[src/rtl/imem_scan_pkg.sv]
// Shared types and field widths for the IMEM scan loader.
package imem_scan_pkg;

  // Header field widths and data word width, all shifted LSB first.
  localparam int unsigned OP_W   = 1;
  localparam int unsigned LEN_W  = 31;
  localparam int unsigned ADDR_W = 32;
  localparam int unsigned WORD_W = 32;

  typedef enum logic [3:0] {
    StIdle,
    StOp,
    StLen,
    StAddr,
    StWdata,
    StRreq,
    StRwait,
    StRshift,
    StDone
  } scan_state_e;

endpackage

[src/rtl/scan_shift32.sv]
// 32-bit right shift register with serial in/out, parallel load and a 5-bit bit counter.
// Serial data enters at the MSB, so after 32 shifts the first bit sits in bit 0.
module scan_shift32
  import imem_scan_pkg::*;
(
  input  logic              clk_i,
  input  logic              rst_ni,
  input  logic              clr_i,
  input  logic              load_i,
  input  logic [WORD_W-1:0] load_data_i,
  input  logic              shift_en_i,
  input  logic              sin_i,
  output logic [WORD_W-1:0] shift_word_o,
  output logic              sout_o,
  output logic [4:0]        cnt_o,
  output logic              wrap_o
);

  logic [WORD_W-1:0] data_q, data_d;
  logic [4:0]        cnt_q, cnt_d;

  // Word as it will look once the current bit has been shifted in.
  assign shift_word_o = {sin_i, data_q[WORD_W-1:1]};
  assign sout_o       = data_q[0];
  assign cnt_o        = cnt_q;
  // Pulses on the 32nd shift of a word.
  assign wrap_o       = shift_en_i && !clr_i && !load_i && (cnt_q == 5'd31);

  // Next-state: clear beats load beats shift; load restarts the bit count.
  always_comb begin
    data_d = data_q;
    cnt_d  = cnt_q;
    if (clr_i) begin
      data_d = '0;
      cnt_d  = '0;
    end else if (load_i) begin
      data_d = load_data_i;
      cnt_d  = '0;
    end else if (shift_en_i) begin
      data_d = shift_word_o;
      cnt_d  = cnt_q + 5'd1;
    end
  end

  // State register with synchronous active-low reset.
  always_ff @(posedge clk_i) begin
    if (!rst_ni) begin
      data_q <= '0;
      cnt_q  <= '0;
    end else begin
      data_q <= data_d;
      cnt_q  <= cnt_d;
    end
  end

endmodule

[src/rtl/imem_scan_loader.sv]
// Serial scan loader/readback for the instruction memory.
// Frame: op bit, 31-bit word count, 32-bit start address, then 32-bit data words, all LSB
// first. The cycle on which scan_en first rises only moves IDLE to OP; the op bit is taken
// on the following cycle.
module imem_scan_loader
  import imem_scan_pkg::*;
#(
  parameter int unsigned IMEM_WORDS  = 4096,
  parameter int unsigned GNT_TIMEOUT = 31
) (
  input  logic        clk_i,
  input  logic        rst_ni,
  input  logic        scan_en_i,
  input  logic        scan_in_i,
  output logic        scan_out_o,
  output logic        core_hold_o,
  output logic        mem_req_o,
  output logic        mem_we_o,
  output logic [31:0] mem_addr_o,
  output logic [31:0] mem_wdata_o,
  input  logic        mem_gnt_i,
  input  logic        mem_rvalid_i,
  input  logic [31:0] mem_rdata_i,
  output logic        err_overrun_o,
  output logic        err_range_o
);

  localparam logic [63:0] ImemBytes = 64'(IMEM_WORDS) * 64'd4;
  localparam int unsigned TmoW      = (GNT_TIMEOUT < 2) ? 1 : $clog2(GNT_TIMEOUT);
  localparam logic [TmoW-1:0] TmoLast = TmoW'(GNT_TIMEOUT - 1);

  scan_state_e       state_q, state_d;
  logic [OP_W-1:0]   op_q, op_d;
  logic [LEN_W-1:0]  count_q, count_d;
  logic [ADDR_W-1:0] addr_q, addr_d;
  logic              mem_req_q, mem_req_d;
  logic              mem_we_q, mem_we_d;
  logic [ADDR_W-1:0] mem_addr_q, mem_addr_d;
  logic [WORD_W-1:0] mem_wdata_q, mem_wdata_d;
  logic [TmoW-1:0]   gnt_cnt_q, gnt_cnt_d;
  logic              err_ovr_q, err_ovr_d;
  logic              err_rng_q, err_rng_d;
  logic              req_timeout;

  logic              sh_clr, sh_load, sh_shift, sh_sout, sh_wrap;
  logic [WORD_W-1:0] sh_load_data, sh_word;
  logic [4:0]        sh_cnt;

  function automatic logic addr_in_range(input logic [ADDR_W-1:0] a);
    return {32'd0, a} < ImemBytes;
  endfunction

  scan_shift32 u_shift (
    .clk_i        (clk_i),
    .rst_ni       (rst_ni),
    .clr_i        (sh_clr),
    .load_i       (sh_load),
    .load_data_i  (sh_load_data),
    .shift_en_i   (sh_shift),
    .sin_i        (scan_in_i),
    .shift_word_o (sh_word),
    .sout_o       (sh_sout),
    .cnt_o        (sh_cnt),
    .wrap_o       (sh_wrap)
  );

  // Next-state: request handshake/timeout first, then the frame FSM may issue a new access.
  always_comb begin
    state_d      = state_q;
    op_d         = op_q;
    count_d      = count_q;
    addr_d       = addr_q;
    mem_req_d    = mem_req_q;
    mem_we_d     = mem_we_q;
    mem_addr_d   = mem_addr_q;
    mem_wdata_d  = mem_wdata_q;
    gnt_cnt_d    = gnt_cnt_q;
    err_ovr_d    = err_ovr_q;
    err_rng_d    = err_rng_q;
    req_timeout  = 1'b0;
    sh_clr       = 1'b0;
    sh_load      = 1'b0;
    sh_shift     = 1'b0;
    sh_load_data = '0;

    // A new session starts with clean error flags.
    if (state_q == StIdle && scan_en_i) begin
      err_ovr_d = 1'b0;
      err_rng_d = 1'b0;
    end

    // Outstanding requests finish independently of the frame FSM, even across an abort.
    if (mem_req_q) begin
      if (mem_gnt_i) begin
        mem_req_d = 1'b0;
        gnt_cnt_d = '0;
      end else if (gnt_cnt_q == TmoLast) begin
        mem_req_d   = 1'b0;
        gnt_cnt_d   = '0;
        err_ovr_d   = 1'b1;
        req_timeout = 1'b1;
      end else begin
        gnt_cnt_d = gnt_cnt_q + TmoW'(1);
      end
    end

    if (!scan_en_i) begin
      state_d = StIdle;
      sh_clr  = 1'b1;
    end else begin
      unique case (state_q)
        StIdle: begin
          state_d = StOp;
          sh_clr  = 1'b1;
        end
        StOp: begin
          op_d    = scan_in_i;
          state_d = StLen;
        end
        StLen: begin
          sh_shift = 1'b1;
          // 31st bit: the count occupies the upper 31 bits of the assembled word.
          if (sh_cnt == 5'd30) begin
            count_d = sh_word[WORD_W-1:1];
            sh_clr  = 1'b1;
            state_d = StAddr;
          end
        end
        StAddr: begin
          sh_shift = 1'b1;
          if (sh_wrap) begin
            addr_d = {sh_word[ADDR_W-1:2], 2'b00};
            if (count_q == '0) begin
              state_d = StDone;
            end else if (op_q[0]) begin
              state_d = StWdata;
            end else begin
              state_d = StRreq;
            end
          end
        end
        StWdata: begin
          sh_shift = 1'b1;
          if (sh_wrap) begin
            if (addr_in_range(addr_q)) begin
              // A previous write still waiting here loses its slot.
              if (mem_req_d) begin
                err_ovr_d = 1'b1;
              end
              mem_req_d   = 1'b1;
              mem_we_d    = 1'b1;
              mem_addr_d  = addr_q;
              mem_wdata_d = sh_word;
              gnt_cnt_d   = '0;
            end else begin
              err_rng_d = 1'b1;
            end
            addr_d  = addr_q + 32'd4;
            count_d = count_q - LEN_W'(1);
            if (count_q == LEN_W'(1)) begin
              state_d = StDone;
            end
          end
        end
        StRreq: begin
          if (mem_req_q && !mem_we_q) begin
            if (mem_gnt_i) begin
              state_d = StRwait;
            end else if (req_timeout) begin
              // Keep the stream aligned: shift out zeros for the lost word.
              sh_load = 1'b1;
              state_d = StRshift;
            end
          end else if (!mem_req_q) begin
            if (addr_in_range(addr_q)) begin
              mem_req_d  = 1'b1;
              mem_we_d   = 1'b0;
              mem_addr_d = addr_q;
              gnt_cnt_d  = '0;
            end else begin
              err_rng_d = 1'b1;
              sh_load   = 1'b1;
              state_d   = StRshift;
            end
          end
        end
        StRwait: begin
          if (mem_rvalid_i) begin
            sh_load      = 1'b1;
            sh_load_data = mem_rdata_i;
            state_d      = StRshift;
          end
        end
        StRshift: begin
          sh_shift = 1'b1;
          if (sh_wrap) begin
            addr_d  = addr_q + 32'd4;
            count_d = count_q - LEN_W'(1);
            state_d = (count_q == LEN_W'(1)) ? StDone : StRreq;
          end
        end
        StDone: begin
          state_d = StDone;
        end
        default: begin
          state_d = StIdle;
        end
      endcase
    end
  end

  // State registers with synchronous active-low reset; reset drops any in-flight request.
  always_ff @(posedge clk_i) begin
    if (!rst_ni) begin
      state_q     <= StIdle;
      op_q        <= '0;
      count_q     <= '0;
      addr_q      <= '0;
      mem_req_q   <= 1'b0;
      mem_we_q    <= 1'b0;
      mem_addr_q  <= '0;
      mem_wdata_q <= '0;
      gnt_cnt_q   <= '0;
      err_ovr_q   <= 1'b0;
      err_rng_q   <= 1'b0;
    end else begin
      state_q     <= state_d;
      op_q        <= op_d;
      count_q     <= count_d;
      addr_q      <= addr_d;
      mem_req_q   <= mem_req_d;
      mem_we_q    <= mem_we_d;
      mem_addr_q  <= mem_addr_d;
      mem_wdata_q <= mem_wdata_d;
      gnt_cnt_q   <= gnt_cnt_d;
      err_ovr_q   <= err_ovr_d;
      err_rng_q   <= err_rng_d;
    end
  end

  // Outputs are decoded from registers only.
  always_comb begin
    scan_out_o    = (state_q == StRshift) ? sh_sout : 1'b0;
    core_hold_o   = (state_q != StIdle) || mem_req_q;
    mem_req_o     = mem_req_q;
    mem_we_o      = mem_we_q;
    mem_addr_o    = mem_addr_q;
    mem_wdata_o   = mem_wdata_q;
    err_overrun_o = err_ovr_q;
    err_range_o   = err_rng_q;
  end

endmodule

[config.mk]
export PLATFORM = ihp-sg13g2
export DESIGN_NAME = imem_scan_loader
export DESIGN_NICKNAME = d
export VERILOG_FILES = /design/src/rtl/imem_scan_pkg.sv /design/src/rtl/scan_shift32.sv /design/src/rtl/imem_scan_loader.sv
export SDC_FILE = /design/constraint.sdc
export NUM_CORES = 1
export LEC_CHECK = 0
export BUFFER_PORTS_ARGS = -buffer_cell sg13g2_buf_1
export CAP_MARGIN = 20
export CORE_ASPECT_RATIO = 1.5
export CORE_MARGIN = 20
export CORE_UTILIZATION = 42
export DETAILED_ROUTE_END_ITERATION = 8
export PLACE_DENSITY_LB_ADDON = 0.15
export RECOVER_POWER = 100
export SLEW_MARGIN = 0
export SYNTH_ARGS = -nofsm -noshare
export SYNTH_HDL_FRONTEND = slang
export SYNTH_SLANG_ARGS = --single-unit
[constraint.sdc]
create_clock -name clk_i -period 2 [get_ports clk_i]
set_clock_uncertainty 0.1 [all_clocks]
set_input_delay 0.2 -clock clk_i [delete_from_list [all_inputs] [get_ports clk_i]]
set_output_delay 0.2 -clock clk_i [all_outputs]
set_load 0.02 [all_outputs]
==> impl_table.tex, run 1 <==
\begin{tabular}{lr}
\hline
Metric & Value \\
\hline
\multicolumn{2}{l}{\textbf{Critical path}} \\
Arr. time, crit path & 2.00 ns \\
Startpoint type of the worst setup path & flop \\
Crit path capture type & flop \\
Required time worst endpoint & roughly 2.1 ns \\
Crit path max fanout & 8 \\
Worst setup path class & reg -> reg \\
\multicolumn{2}{l}{\textbf{Layout}} \\
Share of layout cells above drive strength 1 & approximately 5.9\% \\
Net count reported at finish & around 1600 \\
Final instance area & 0.02252 mm2 \\
Utilization after layout & a little over half \\
Count of inserted antenna diode cells & 0 \\
Layout area overhead & 23.90\% \\
\multicolumn{2}{l}{\textbf{Place}} \\
Buffers on Ports & 105 \\
Global placement routability congestion & $\sim$0.54 \\
DP Area & around 0.02 mm2 \\
Worst Setup Slack post-DPL & approximately 0.13 ns \\
HPWL reported at the end of detailed placement & approximately 34000 um \\
\multicolumn{2}{l}{\textbf{Drt}} \\
Via-to-Cell Ratio & 5.970 \\
Routed length on Metal4 & 2040 um \\
DRT Metal2 WL & roughly 24000 um \\
Pre-Repair DR Iteration Count & 4 \\
Routed wire length & 43100 um \\
Initial drt markers & 711 \\
Remaining number of nets flagged by the antenna check after routing & 0 \\
Number of vias in the routed layout & 9683 \\
DRC violations left & 0 \\
Metal3 wire len & around 17000 um \\
Wirelength per Cell & 26.57 um \\
\multicolumn{2}{l}{\textbf{Floorplanning}} \\
Chip width & 209.9 um \\
Floorplan Core Area & 0.04227 mm2 \\
Std-Cell Rows & 66 \\
Die Outline Area & between 0.06 and 0.07 mm2 \\
Height of the die & 294.8 um \\
Boundary Pins & around 110 \\
Number of well taps & 0 \\
Starting density of the core & between 40 and 50\% \\
\multicolumn{2}{l}{\textbf{Run status}} \\
Outcome & complete, but fails checks \\
Violations in the final reports & max-fanout violations \\
\multicolumn{2}{l}{\textbf{STA}} \\
Setup violations, final & 0 \\
Final count of hold timing violations & 0 \\
Number of pins exceeding their max-slew limit in the final report & 0 \\
Clock period minus final worst setup slack & around 1.9 ns \\
Worst-case headroom to the max-slew limit & 84.94\% \\
Setup TNS after final layout & 0 ns \\
Unrepaired setup endpoints after global routing & no \\
Highest clock rate & between 500 and 600 MHz \\
Number of max-fanout violations in the final report & 1 \\
Worst slew pin tran & roughly 0.38 ns \\
Post-route setup slack & between 0.1 and 0.15 ns \\
Post-route fraction of the period consumed by the critical path & between 90\% and 100\% \\
\multicolumn{2}{l}{\textbf{Clock tree}} \\
Count of buffers added by post-CTS timing repair for setup & 0 \\
Buffer cell driving the clock tree root & buf\_8 \\
Number of buffers on the longest clock path & 3 \\
Sink count of the clock tree & 174 \\
Clock tree from TritonCTS & done \\
CTS HTree Levels & 5 \\
Clock latency at the later pin of the worst-skew pair & 0.38 ns \\
Clock-pin slew on the worst setup and hold paths & $\sim$0.03 ns \\
Cts bufs inserted & between 40 and 50 \\
\multicolumn{2}{l}{\textbf{Synthesis}} \\
Main synth FF type & dfrbpq\_1 \\
Number of warnings reported in the yosys synthesis log & 1 \\
Post-Synthesis Cells & 1210 \\
Mapped Area & between 0.015 and 0.02 mm2 \\
Cell types occupying the most area after synthesis & dfrbpq\_1 (47\%), a21oi\_1 (7.5\%), nand2\_1 (6.7\%) \\
Mean instance size in the synthesized netlist & $\sim$15 um2 \\
Area fraction of the dominant cell type after synthesis & between 40\% and 50\% \\
Register area share after synthesis & 46.90\% \\
Number of distinct library cells after synthesis & 38 \\
Cell type with the highest aggregate area in the netlist & dfrbpq\_1 \\
Count of state elements after synthesis & 174 \\
\multicolumn{2}{l}{\textbf{GRT}} \\
Global router's overall resource usage & 9.401\% \\
Most used routing layer & Metal2 \\
Metal4 track demand over resource in global routing & 0.4080\% \\
Metal3 Resource Use GR & between 10\% and 20\% \\
Pin count of the biggest net entering global routing & 17 \\
Overflow left after global routing & 0 \\
Initial antenna violation count & 0 \\
Via count of the first global-routing pass & about 9600 \\
Metal2 usage in global routing & 25.49\% \\
Wire length of the first global-routing pass & 66490 um \\
\multicolumn{2}{l}{\textbf{Power}} \\
Final Power & approximately 8.5 mW \\
Static leakage power & between 1000 and 1500 nW \\
Max rail drop VDD & roughly 11 mV \\
Pwr dens & about 380 mW/mm2 \\
\multicolumn{2}{l}{\textbf{Job}} \\
Maximum Capacitance Violations & 0 \\
\multicolumn{2}{l}{\textbf{Min path}} \\
Classification of the worst-slack hold path & in -> reg \\
\hline
\end{tabular}
-- state kept, by name (all words and copies together), names as in the netlist --
| name | cells |
|---|---|
| addr_q | 30 |
| count_q | 31 |
| err_overrun_o | 1 |
| err_range_o | 1 |
| gnt_cnt_q | 5 |
| mem_addr_o | 30 |
| mem_req_o | 1 |
| mem_wdata_o | 32 |
| mem_we_o | 1 |
| op_q | 1 |
| state_q | 4 |
| u_shift.cnt_o | 5 |
| u_shift.data_q | 32 |
-- repair_timing --
action                     in CTS  in global routing
gates resized for setup         0                  2
hold buffers                   33                  0
setup endpoints to repair       0                  7
hold endpoints to repair       33                  0
-- metrics by stage --
stage,hold slack [ns],cells
3_3_place_gp,0.1616,1526
3_5_place_dp,0.1644,1526
6_report,0.04774,1622
4_1_cts,0.01326,1622
2_1_floorplan,0.1722,1384
5_1_grt,0.02975,1622
-- critical path, stage by stage (launching register included) --
cell and delay (ns):
dfrbpq_1 0.25, buf_1 0.19, nand2_1 0.18, nor2b_1 0.27, buf_1 0.23, buf_1 0.20
a22oi_1 0.10, nand2b_1 0.10, a21oi_1 0.09
-- area by class of cell --
class	count	area [um2]
fillers	2462	19750
flip-flops and latches	174	8524
multi-input cells	856	8225
repair buffers	291	2575
clock buffers	49	1504
tie cells	176	1277
inverters	62	337.5
clock inverters	14	76.20
-- synth_stat cells, types with 15 or more instances --
library cell,count
a21o_1,18
a21oi_1,151
a221oi_1,48
a22oi_1,18
and2_1,35
buf_1,59
buf_2,39
buf_4,15
dfrbpq_1,174
inv_1,62
nand2_1,169
nand2b_1,58
nand3_1,41
nand4_1,15
nor2_1,58
nor3_1,38
nor4_1,17
o21ai_1,100
-- cell usage in the layout, fill, tap and decap left out, drive strengths merged, types with 8 or more instances in the layout --
master,n
or2,10
inv,76
a21oi,151
o21ai,100
nand3b,11
dfrbpq,174
a21o,18
nand3,41
and2,35
nand4,15
nor3,44
nor4,27
nand2b,59
dlygate4sd3,33
nor2,61
mux2,11
buf,307
nand2,171
nor2b,9
tiehi,174
a221oi,48
and4,8
a22oi,18
-- worst paths after layout --
path	from	to	slack, ns	cells after the start
max reg2reg	state_q[0]$_SDFFE_PN0P_	addr_q[20]$_SDFFE_PN0P_	0.14	8
max	state_q[0]$_SDFFE_PN0P_	addr_q[20]$_SDFFE_PN0P_	0.14	8
min	rst_ni	count_q[12]$_SDFFE_PN0P_	0.05	3
min reg2reg	mem_addr_o[20]$_SDFFE_PN0P_	mem_addr_o[20]$_SDFFE_PN0P_	0.17	1
-- per-layer routing --
layer	up-vias	share of wire, %
Metal2	4439	55
Metal3	252	41
Metal5	-	0
Metal1	4992	-
Metal4	0	4.7
-- cell families (layout without fill, tap and decap cells) --
family | Yosys count | in the layout | share of synthesized area (%)
AND/OR/NAND/NOR | 505 | 505 | 25.08
flip-flops | 174 | 174 | 46.90
other | 2 | 176 | 0.07987
XOR/XNOR | 5 | 5 | 0.3993
AO/OA/AOI/OAI | 335 | 335 | 18.70
buffers and inverters | 178 | 416 | 7.747
multiplexers | 11 | 11 | 1.098
-- where the power goes --
group / switching [mW] / internal, mW
logic: 0.149 / 0.0884
clock network: 1.18 / 2.40
registers: 0.00491 / 4.72
No activity file was read; power rests on OpenSTA's default activity.
==> run 2: changes to the inputs <==
--- a/config.mk
+++ b/config.mk
@@ -5,6 +5,7 @@
 export SDC_FILE = /design/constraint.sdc
 export NUM_CORES = 1
 export LEC_CHECK = 0
+export ABC_AREA = 1
 export BUFFER_PORTS_ARGS = -buffer_cell sg13g2_buf_1
 export CAP_MARGIN = 20
 export CORE_ASPECT_RATIO = 1.5
@@ -13,6 +14,7 @@
 export DETAILED_ROUTE_END_ITERATION = 8
 export PLACE_DENSITY_LB_ADDON = 0.15
 export RECOVER_POWER = 100
+export REMOVE_ABC_BUFFERS = 1
 export SLEW_MARGIN = 0
 export SYNTH_ARGS = -nofsm -noshare
 export SYNTH_HDL_FRONTEND = slang
==> constraint.sdc (replaced) <==
create_clock -name clk_i -period 1.8 [get_ports clk_i]
set_clock_uncertainty 0.1 [all_clocks]
set_input_delay 0.18 -clock clk_i [delete_from_list [all_inputs] [get_ports clk_i]]
set_output_delay 0.18 -clock clk_i [all_outputs]
set_load 0.02 [all_outputs]
==> run 2 against run 1 <==
Net effect: the run ends with max-fanout violations, negative setup slack unresolved; final cell count rose by 9.6%; fmax fell by 18%; setup slack got worse by 0.62 ns; sequential power rose by 11%; synthesized cell count fell by 9.7%; design area rose by 12%; first-iteration DRC count fell by 12%; combinational power rose by 39%; global-route usage rose by 0.33 points; largest power group unchanged.
==> impl_table.tex, run 2 <==
\begin{tabular}{lr}
\hline
Metric & Value \\
\hline
\multicolumn{2}{l}{\textbf{Run status}} \\
Outcome & complete, but fails checks \\
Violations in the final reports & max-fanout violations, negative setup slack \\
\multicolumn{2}{l}{\textbf{STA}} \\
Setup violations, final & 141 (+141) \\
Number of max-fanout violations in the final report & 1 (unchanged) \\
Clock period minus final worst setup slack & 2.279 ns (+0.4204 ns) \\
Worst slew pin tran & 0.2480 ns (-0.1296 ns) \\
Number of pins exceeding their max-slew limit in the final report & 0 (unchanged) \\
Final count of hold timing violations & 0 (unchanged) \\
Post-route fraction of the period consumed by the critical path & 126.6\% (+34 points) \\
Highest clock rate & 438.8 MHz (-18\%) \\
Unrepaired setup endpoints after global routing & yes \\
Post-route setup slack & -0.4787 ns (-0.6204 ns) \\
Worst-case headroom to the max-slew limit & 90.11\% (+5.2 points) \\
\multicolumn{2}{l}{\textbf{Layout}} \\
Count of fill cells added during filler insertion & 1894 (-23\%) \\
Share of layout cells above drive strength 1 & 17.49\% (+12 points) \\
Count of inserted antenna diode cells & 0 (unchanged) \\
Most frequent standard cell in the layout excluding fill and tap cells & buf\_1 \\
Total area of multi-input combinational cells & 0.006940 mm2 (-16\%) \\
Top library cells by usage in the layout, fill and taps aside & buf\_1 (371), tiehi (174), dfrbpq\_1 (169) \\
Register area & 0.008533 mm2 (+0.11\%) \\
Layout area overhead & 54.58\% \\
Net count reported at finish & 1804 (+9.5\%) \\
\multicolumn{2}{l}{\textbf{Synthesis}} \\
Cell type with the highest aggregate area in the netlist & dfrbpq\_1 \\
Area fraction of the dominant cell type after synthesis & 52.38\% (+5.5 points) \\
Cell types occupying the most area after synthesis & dfrbpq\_1 (52\%), a21oi\_1 (9.9\%), o21ai\_1 (8.8\%) \\
Number of distinct library cells after synthesis & 30 (-21\%) \\
Most instantiated library cell after synthesis & a21oi\_1 \\
Mapped Area & 0.01628 mm2 (-10\%) \\
Number of warnings reported in the yosys synthesis log & 1 (unchanged) \\
Register area share after synthesis & 52.38\% (+5.5 points) \\
Post-Synthesis Cells & 1093 (-9.7\%) \\
Main synth FF type & dfrbpq\_1 \\
Mean instance size in the synthesized netlist & 14.89 um2 (-0.87\%) \\
Most used standard cells in the synthesized netlist & a21oi\_1 (178), dfrbpq\_1 (174), o21ai\_1 (157), inv\_1 (135), nand2\_1 (106) \\
Count of state elements after synthesis & 174 (unchanged) \\
\multicolumn{2}{l}{\textbf{Drt}} \\
DRT Metal2 WL & 22800 um (-3.4\%) \\
Pre-Repair DR Iteration Count & 5 (+1) \\
Wirelength per Cell & 23.44 um (-12\%) \\
DRC violations left & 0 (unchanged) \\
Via-to-Cell Ratio & 5.480 (-8.2\%) \\
Remaining number of nets flagged by the antenna check after routing & 0 (unchanged) \\
Routed length on Metal4 & 2987 um (+46\%) \\
Number of vias in the routed layout & 9743 (+0.62\%) \\
Initial drt markers & 623 (-12\%) \\
Routed wire length & 41680 um (-3.3\%) \\
Metal3 wire len & 15880 um (-9.0\%) \\
\multicolumn{2}{l}{\textbf{Critical path}} \\
Arr. time, crit path & 2.40 ns (+0.40 ns) \\
Cells along the critical path & nand2\_2 -> nor3\_2 -> nand4\_1 -> nor3\_2 -> nand4\_1 -> nor3\_2 -> nand4\_1 -> nor3\_2 -> nand3\_1 -> nor3\_2 -> nand3\_1 -> buf\_4 -> o21ai\_1 -> nand3\_1 -> a221oi\_1 \\
Library cell appearing most often on the critical path & nor3\_2 \\
Delay of the slowest critical-path stage & 0.19 ns (-0.08 ns) \\
Startpoint type of the worst setup path & flop \\
Required time worst endpoint & 1.92 ns (-0.22 ns) \\
Crit path capture type & flop \\
Crit path max fanout & 4 (-4) \\
Worst setup path class & reg -> reg \\
Highest-delay cell along the critical path & dfrbpq\_2 \\
\multicolumn{2}{l}{\textbf{Power}} \\
Max rail drop VDD & 10.83 mV (-0.57\%) \\
Pwr dens & 379.5 mW/mm2 (about the same) \\
Final Power & 9.547 mW (+12\%) \\
Static leakage power & 1006 nW (-25\%) \\
\multicolumn{2}{l}{\textbf{Job}} \\
Maximum Capacitance Violations & 0 (unchanged) \\
\multicolumn{2}{l}{\textbf{Clock tree}} \\
Clock-pin slew on the worst setup and hold paths & 0.03 ns (about the same) \\
Number of buffers on the longest clock path & 3 (unchanged) \\
Buffer cell driving the clock tree root & buf\_8 \\
CTS HTree Levels & 5 (unchanged) \\
Sink count of the clock tree & 174 (unchanged) \\
Clock tree from TritonCTS & done \\
Clock latency at the later pin of the worst-skew pair & 0.38 ns (about the same) \\
Cts bufs inserted & 49 (unchanged) \\
\multicolumn{2}{l}{\textbf{Place}} \\
Worst Setup Slack post-DPL & -0.5243 ns (-0.6545 ns) \\
Global placement routability congestion & 0.5077 (-5.3\%) \\
HPWL reported at the end of detailed placement & 29550 um (-13\%) \\
Buffers on Ports & 105 (unchanged) \\
\multicolumn{2}{l}{\textbf{GRT}} \\
Global router's overall resource usage & 9.731\% (+0.33 points) \\
Via count of the first global-routing pass & 9595 (+0.32\%) \\
Overflow left after global routing & 0 (unchanged) \\
Wire length of the first global-routing pass & 64040 um (-3.7\%) \\
Initial antenna violation count & 0 (unchanged) \\
Pin count of the biggest net entering global routing & 17 (unchanged) \\
\multicolumn{2}{l}{\textbf{Floorplanning}} \\
Floorplan Core Area & 0.03818 mm2 (-9.7\%) \\
Starting density of the core & 42.63\% (-0.37 points) \\
Number of well taps & 0 (unchanged) \\
Std-Cell Rows & 63 (-4.5\%) \\
Boundary Pins & 108 (unchanged) \\
Chip width & 200.7 um (-4.3\%) \\
Die Outline Area & 0.05642 mm2 (-8.8\%) \\
Height of the die & 281.1 um (-4.6\%) \\
\multicolumn{2}{l}{\textbf{Min path}} \\
Classification of the worst-slack hold path & in -> reg \\
\hline
\end{tabular}
-- run 2: changes by cell type after synthesis, moves of 23 or more --
cell,delta
a21oi_1,+27
a221oi_1,-32
a22oi_1,+23
and2_1,-34
buf_2,-39
inv_1,+73
nand2_1,-63
nand2b_1,-48
nor2_1,+25
o21ai_1,+57
-- run 2: layout make-up --
cell class / count / area share [%]
Inverter: 136 / 3.180
Clock inverter: 14 / 0.3029
Multi-Input combinational cell: 709 / 27.59
Clock buffer: 49 / 5.979
Timing Repair Buffer: 520 / 23.96
Sequential cell: 174 / 33.92
Tie cell: 176 / 5.077
-- run 2: report_power, final --
part / switching (mW) / internal (mW)
registers: 0.00593 / 5.25
clock network: 1.30 / 2.66
logic: 0.192 / 0.139
total: 1.50 / 8.05
-- run 2: worst paths after layout --
| kind | start | to | cells after the start | slack (ns) |
|---|---|---|---|---|
| hold / removal | scan_in_i | op_q$_SDFFE_PN0P_ | 3 | 0.02 |
| hold reg to reg | mem_addr_o[22]$_SDFFE_PN0P_ | mem_addr_o[22]$_SDFFE_PN0P_ | 1 | 0.18 |
| setup / recovery | addr_q[3]$_SDFFE_PN0P_ | addr_q[28]$_SDFFE_PN0P_ | 15 | -0.48 |
| setup reg to reg | addr_q[3]$_SDFFE_PN0P_ | addr_q[28]$_SDFFE_PN0P_ | 15 | -0.48 |
-- run 2: worst max-delay path, delay by kind of cell (launching register included) --
| kind | cells | cell delay (ns) |
|---|---|---|
| flip-flops | 1 | 0.19 |
| AND/OR/NAND/NOR | 12 | 1.48 |
| AO/OA/AOI/OAI | 2 | 0.26 |
| buffers and inverters | 1 | 0.11 |
-- run 2: kinds of logic (layout without fill, tap and decap cells) --
logic type	Yosys count	in the layout	synth area share, %
buf+inv	208	719	7.860
flops	174	174	52.38
simple gates	307	307	15.99
other cells	2	176	0.08919
compound gates	397	397	23.24
xor+xnor	5	5	0.4460
-- run 2: per-stage QoR --
step	cell area [um2]	std cells	utilization [%]	setup TNS, ns	hold slack (ns)
6_report	25160	1778	65.90	-27.54	0.02216
5_1_grt	25160	1778	65.90	-47.75	0.01491
4_1_cts	24300	1781	63.66	-12.20	0.004196
3_5_place_dp	20140	1555	52.76	-43.15	0.1745
3_3_place_gp	20140	1554	52.74	-38.70	0.1717
2_1_floorplan	17000	1195	-	-351.86	0.1671
-- run 2: timing repair --
item / 4_1_cts / 5_1_grt
gates resized for setup: 168 / 122
hold endpoints to repair: 33 / 0
hold buffers: 34 / 0
pin swaps: 44 / 77
setup endpoints to repair: 171 / 173
setup buffers: 157 / 67
-- run 2: routing by layer --
layer	up-vias	global-route usage [%]	part of all wire [%]
Metal1	5054	-	-
Metal2	4344	26.03	55
Metal3	341	13.34	38
Metal4	4	0.8254	7.2
Metal5	-	0	0.036
==> run 3: changes to the inputs <==
--- a/config.mk
+++ b/config.mk
@@ -12,9 +12,11 @@
 export CORE_MARGIN = 20
 export CORE_UTILIZATION = 42
 export DETAILED_ROUTE_END_ITERATION = 8
+export HOLD_SLACK_MARGIN = 0.06
 export PLACE_DENSITY_LB_ADDON = 0.15
 export RECOVER_POWER = 100
 export REMOVE_ABC_BUFFERS = 1
+export SETUP_SLACK_MARGIN = 0.02
 export SLEW_MARGIN = 0
 export SYNTH_ARGS = -nofsm -noshare
 export SYNTH_HDL_FRONTEND = slang
==> run 3 against run 2 <==
Net effect: largest cell class unchanged; highest routed layer is now Metal4; count of clock-buffer cells in the layout stayed put; sequential cell count did not move; the run still ends with max-fanout violations, negative setup slack unresolved; final cell count is 0.17% lower.
==> impl_table.tex, run 3 (synthesis results as in run 2) <==
\begin{tabular}{lr}
\hline
Metric & Value \\
\hline
\multicolumn{2}{l}{\textbf{Clock tree}} \\
Sink count of the clock tree & 174 (unchanged) \\
Buffer cell driving the clock tree root & buf\_8 \\
Cts bufs inserted & 49 (unchanged) \\
Clock latency at the later pin of the worst-skew pair & 0.38 ns (about the same) \\
Clock-pin slew on the worst setup and hold paths & 0.03 ns (about the same) \\
Number of buffers on the longest clock path & 3 (unchanged) \\
CTS HTree Levels & 5 (unchanged) \\
Clock tree from TritonCTS & done \\
\multicolumn{2}{l}{\textbf{Critical path}} \\
Startpoint type of the worst setup path & flop \\
Crit path capture type & flop \\
Library cell appearing most often on the critical path & nand2\_2 \\
Crit path max fanout & 4 (unchanged) \\
Delay of the slowest critical-path stage & 0.19 ns (about the same) \\
Worst setup path class & reg -> reg \\
Highest-delay cell along the critical path & dfrbpq\_2 \\
Arr. time, crit path & 2.46 ns (+0.06 ns) \\
Required time worst endpoint & 1.95 ns (+0.03 ns) \\
\multicolumn{2}{l}{\textbf{Power}} \\
Final Power & 9.550 mW (about the same) \\
Static leakage power & 1004 nW (-0.23\%) \\
Pwr dens & 379.1 mW/mm2 (about the same) \\
Max rail drop VDD & 19.71 mV (+82\%) \\
\multicolumn{2}{l}{\textbf{GRT}} \\
Overflow left after global routing & 0 (unchanged) \\
Wire length of the first global-routing pass & 64060 um (about the same) \\
Via count of the first global-routing pass & 9609 (+0.15\%) \\
Pin count of the biggest net entering global routing & 17 (unchanged) \\
Global router's overall resource usage & 9.714\% (-0.017 points) \\
Initial antenna violation count & 0 (unchanged) \\
\multicolumn{2}{l}{\textbf{Layout}} \\
Total area of multi-input combinational cells & 0.006956 mm2 (+0.24\%) \\
Register area & 0.008531 mm2 (about the same) \\
Count of fill cells added during filler insertion & 1903 (+0.48\%) \\
Most frequent standard cell in the layout excluding fill and tap cells & buf\_1 \\
Non-filler cells in the finished layout & 1775 (-0.17\%) \\
Top library cells by usage in the layout, fill and taps aside & buf\_1 (368), tiehi (174), dfrbpq\_1 (170) \\
Count of inserted antenna diode cells & 0 (unchanged) \\
Utilization after layout & 65.98\% (+0.086 points) \\
Share of layout cells above drive strength 1 & 17.52\% (+0.030 points) \\
Layout area overhead & 54.78\% \\
Final instance area & 0.02519 mm2 (+0.13\%) \\
Net count reported at finish & 1801 (-0.17\%) \\
\multicolumn{2}{l}{\textbf{Floorplanning}} \\
Floorplan Core Area & 0.03818 mm2 (unchanged) \\
Height of the die & 281.1 um (unchanged) \\
Boundary Pins & 108 (unchanged) \\
Starting density of the core & 42.63\% (unchanged) \\
Std-Cell Rows & 63 (unchanged) \\
Number of well taps & 0 (unchanged) \\
Chip width & 200.7 um (unchanged) \\
Die Outline Area & 0.05642 mm2 (unchanged) \\
\multicolumn{2}{l}{\textbf{Place}} \\
Worst Setup Slack post-DPL & -0.5243 ns (unchanged) \\
Buffers on Ports & 105 (unchanged) \\
DP Area & 0.02014 mm2 (unchanged) \\
Placed cell count & 1555 (unchanged) \\
Global placement routability congestion & 0.5077 (unchanged) \\
HPWL reported at the end of detailed placement & 29550 um (unchanged) \\
\multicolumn{2}{l}{\textbf{STA}} \\
Setup TNS after final layout & -31.72 ns (-4.182 ns) \\
Final count of hold timing violations & 0 (unchanged) \\
Highest clock rate & 434.7 MHz (-0.94\%) \\
Worst-case headroom to the max-slew limit & 88.84\% (-1.3 points) \\
Unrepaired setup endpoints after global routing & yes \\
Number of pins exceeding their max-slew limit in the final report & 0 (unchanged) \\
Setup violations, final & 167 (+18\%) \\
Clock period minus final worst setup slack & 2.300 ns (+0.02155 ns) \\
Post-route setup slack & -0.5003 ns (-0.02155 ns) \\
Number of max-fanout violations in the final report & 1 (unchanged) \\
Worst slew pin tran & 0.2798 ns (+0.03173 ns) \\
Hold Worst Slack & 0.09065 ns (+0.06850 ns) \\
Post-route fraction of the period consumed by the critical path & 127.8\% (+1.2 points) \\
\multicolumn{2}{l}{\textbf{Drt}} \\
Initial drt markers & 616 (-1.1\%) \\
Remaining number of nets flagged by the antenna check after routing & 0 (unchanged) \\
Wirelength per Cell & 23.42 um (about the same) \\
Routed wire length & 41580 um (-0.26\%) \\
Number of vias in the routed layout & 9787 (+0.45\%) \\
Via-to-Cell Ratio & 5.514 (+0.62\%) \\
DRC violations left & 0 (unchanged) \\
Pre-Repair DR Iteration Count & 5 (unchanged) \\
\multicolumn{2}{l}{\textbf{Min path}} \\
Classification of the worst-slack hold path & in -> reg \\
\multicolumn{2}{l}{\textbf{Run status}} \\
Violations in the final reports & max-fanout violations, negative setup slack \\
Outcome & complete, but fails checks \\
\multicolumn{2}{l}{\textbf{Job}} \\
Maximum Capacitance Violations & 0 (unchanged) \\
\hline
\end{tabular}
## run 3: cell count changes in the layout (fill, tap and decap cells not counted), sizes merged
cell / before / now
buf: 535 / 530
dlygate4sd3: 34 / 36
## run 3: timing repair
action                                  CTS  global route
endpoints found under the setup margin  171           173
pin swaps                                48            76
hold buffers                             36             0
setup buffers                           156            63
gates cloned                              0             0
hold endpoints to repair                 40             0
gates resized for setup                 180           105
## run 3: cell type report
type / instances / area share [%]
clock buffer: 49 / 5.971
clock inverter: 14 / 0.3025
inverter: 136 / 3.234
multi-input combinational: 709 / 27.61
sequential: 174 / 33.87
tie: 176 / 5.071
timing repair buffer: 517 / 23.94
## run 3: report_power, final
group / total (mW) / internal (mW) / switching (mW)
Combinational: 0.333 / 0.140 / 0.192
Clock: 3.97 / 2.66 / 1.30
Sequential: 5.25 / 5.25 / 0.00604
## run 3: metal layers
layer	global-route usage (%)	part of all wire [%]	vias up	wire length, um
Metal1	-	-	5051	-
Metal2	25.98	56	4392	23080
Metal3	13.36	38	344	15850
Metal4	0.7719	6.4	0	2641
Metal5	0	0	-	0
## run 3: final timing paths
path / startpoint / depth (start not counted) / slack [ns] / end
worst min register to register: mem_addr_o[19]$_SDFFE_PN0P_ / 1 / 0.18 / mem_addr_o[19]$_SDFFE_PN0P_
worst max-delay path: count_q[1]$_SDFFE_PN0P_ / 26 / -0.50 / count_q[27]$_SDFFE_PN0P_
worst max register to register: count_q[1]$_SDFFE_PN0P_ / 26 / -0.50 / count_q[27]$_SDFFE_PN0P_
worst min-delay path: scan_in_i / 5 / 0.09 / count_q[30]$_SDFFE_PN0P_
## run 3: worst max-delay path, delay by kind of cell (launching register included)
kind | cells | cell delay, ns
and+or+nand+nor | 22 | 1.61
buffers and inverters | 2 | 0.13
DFF | 1 | 0.19
AOI/OAI and AO/OA | 2 | 0.14
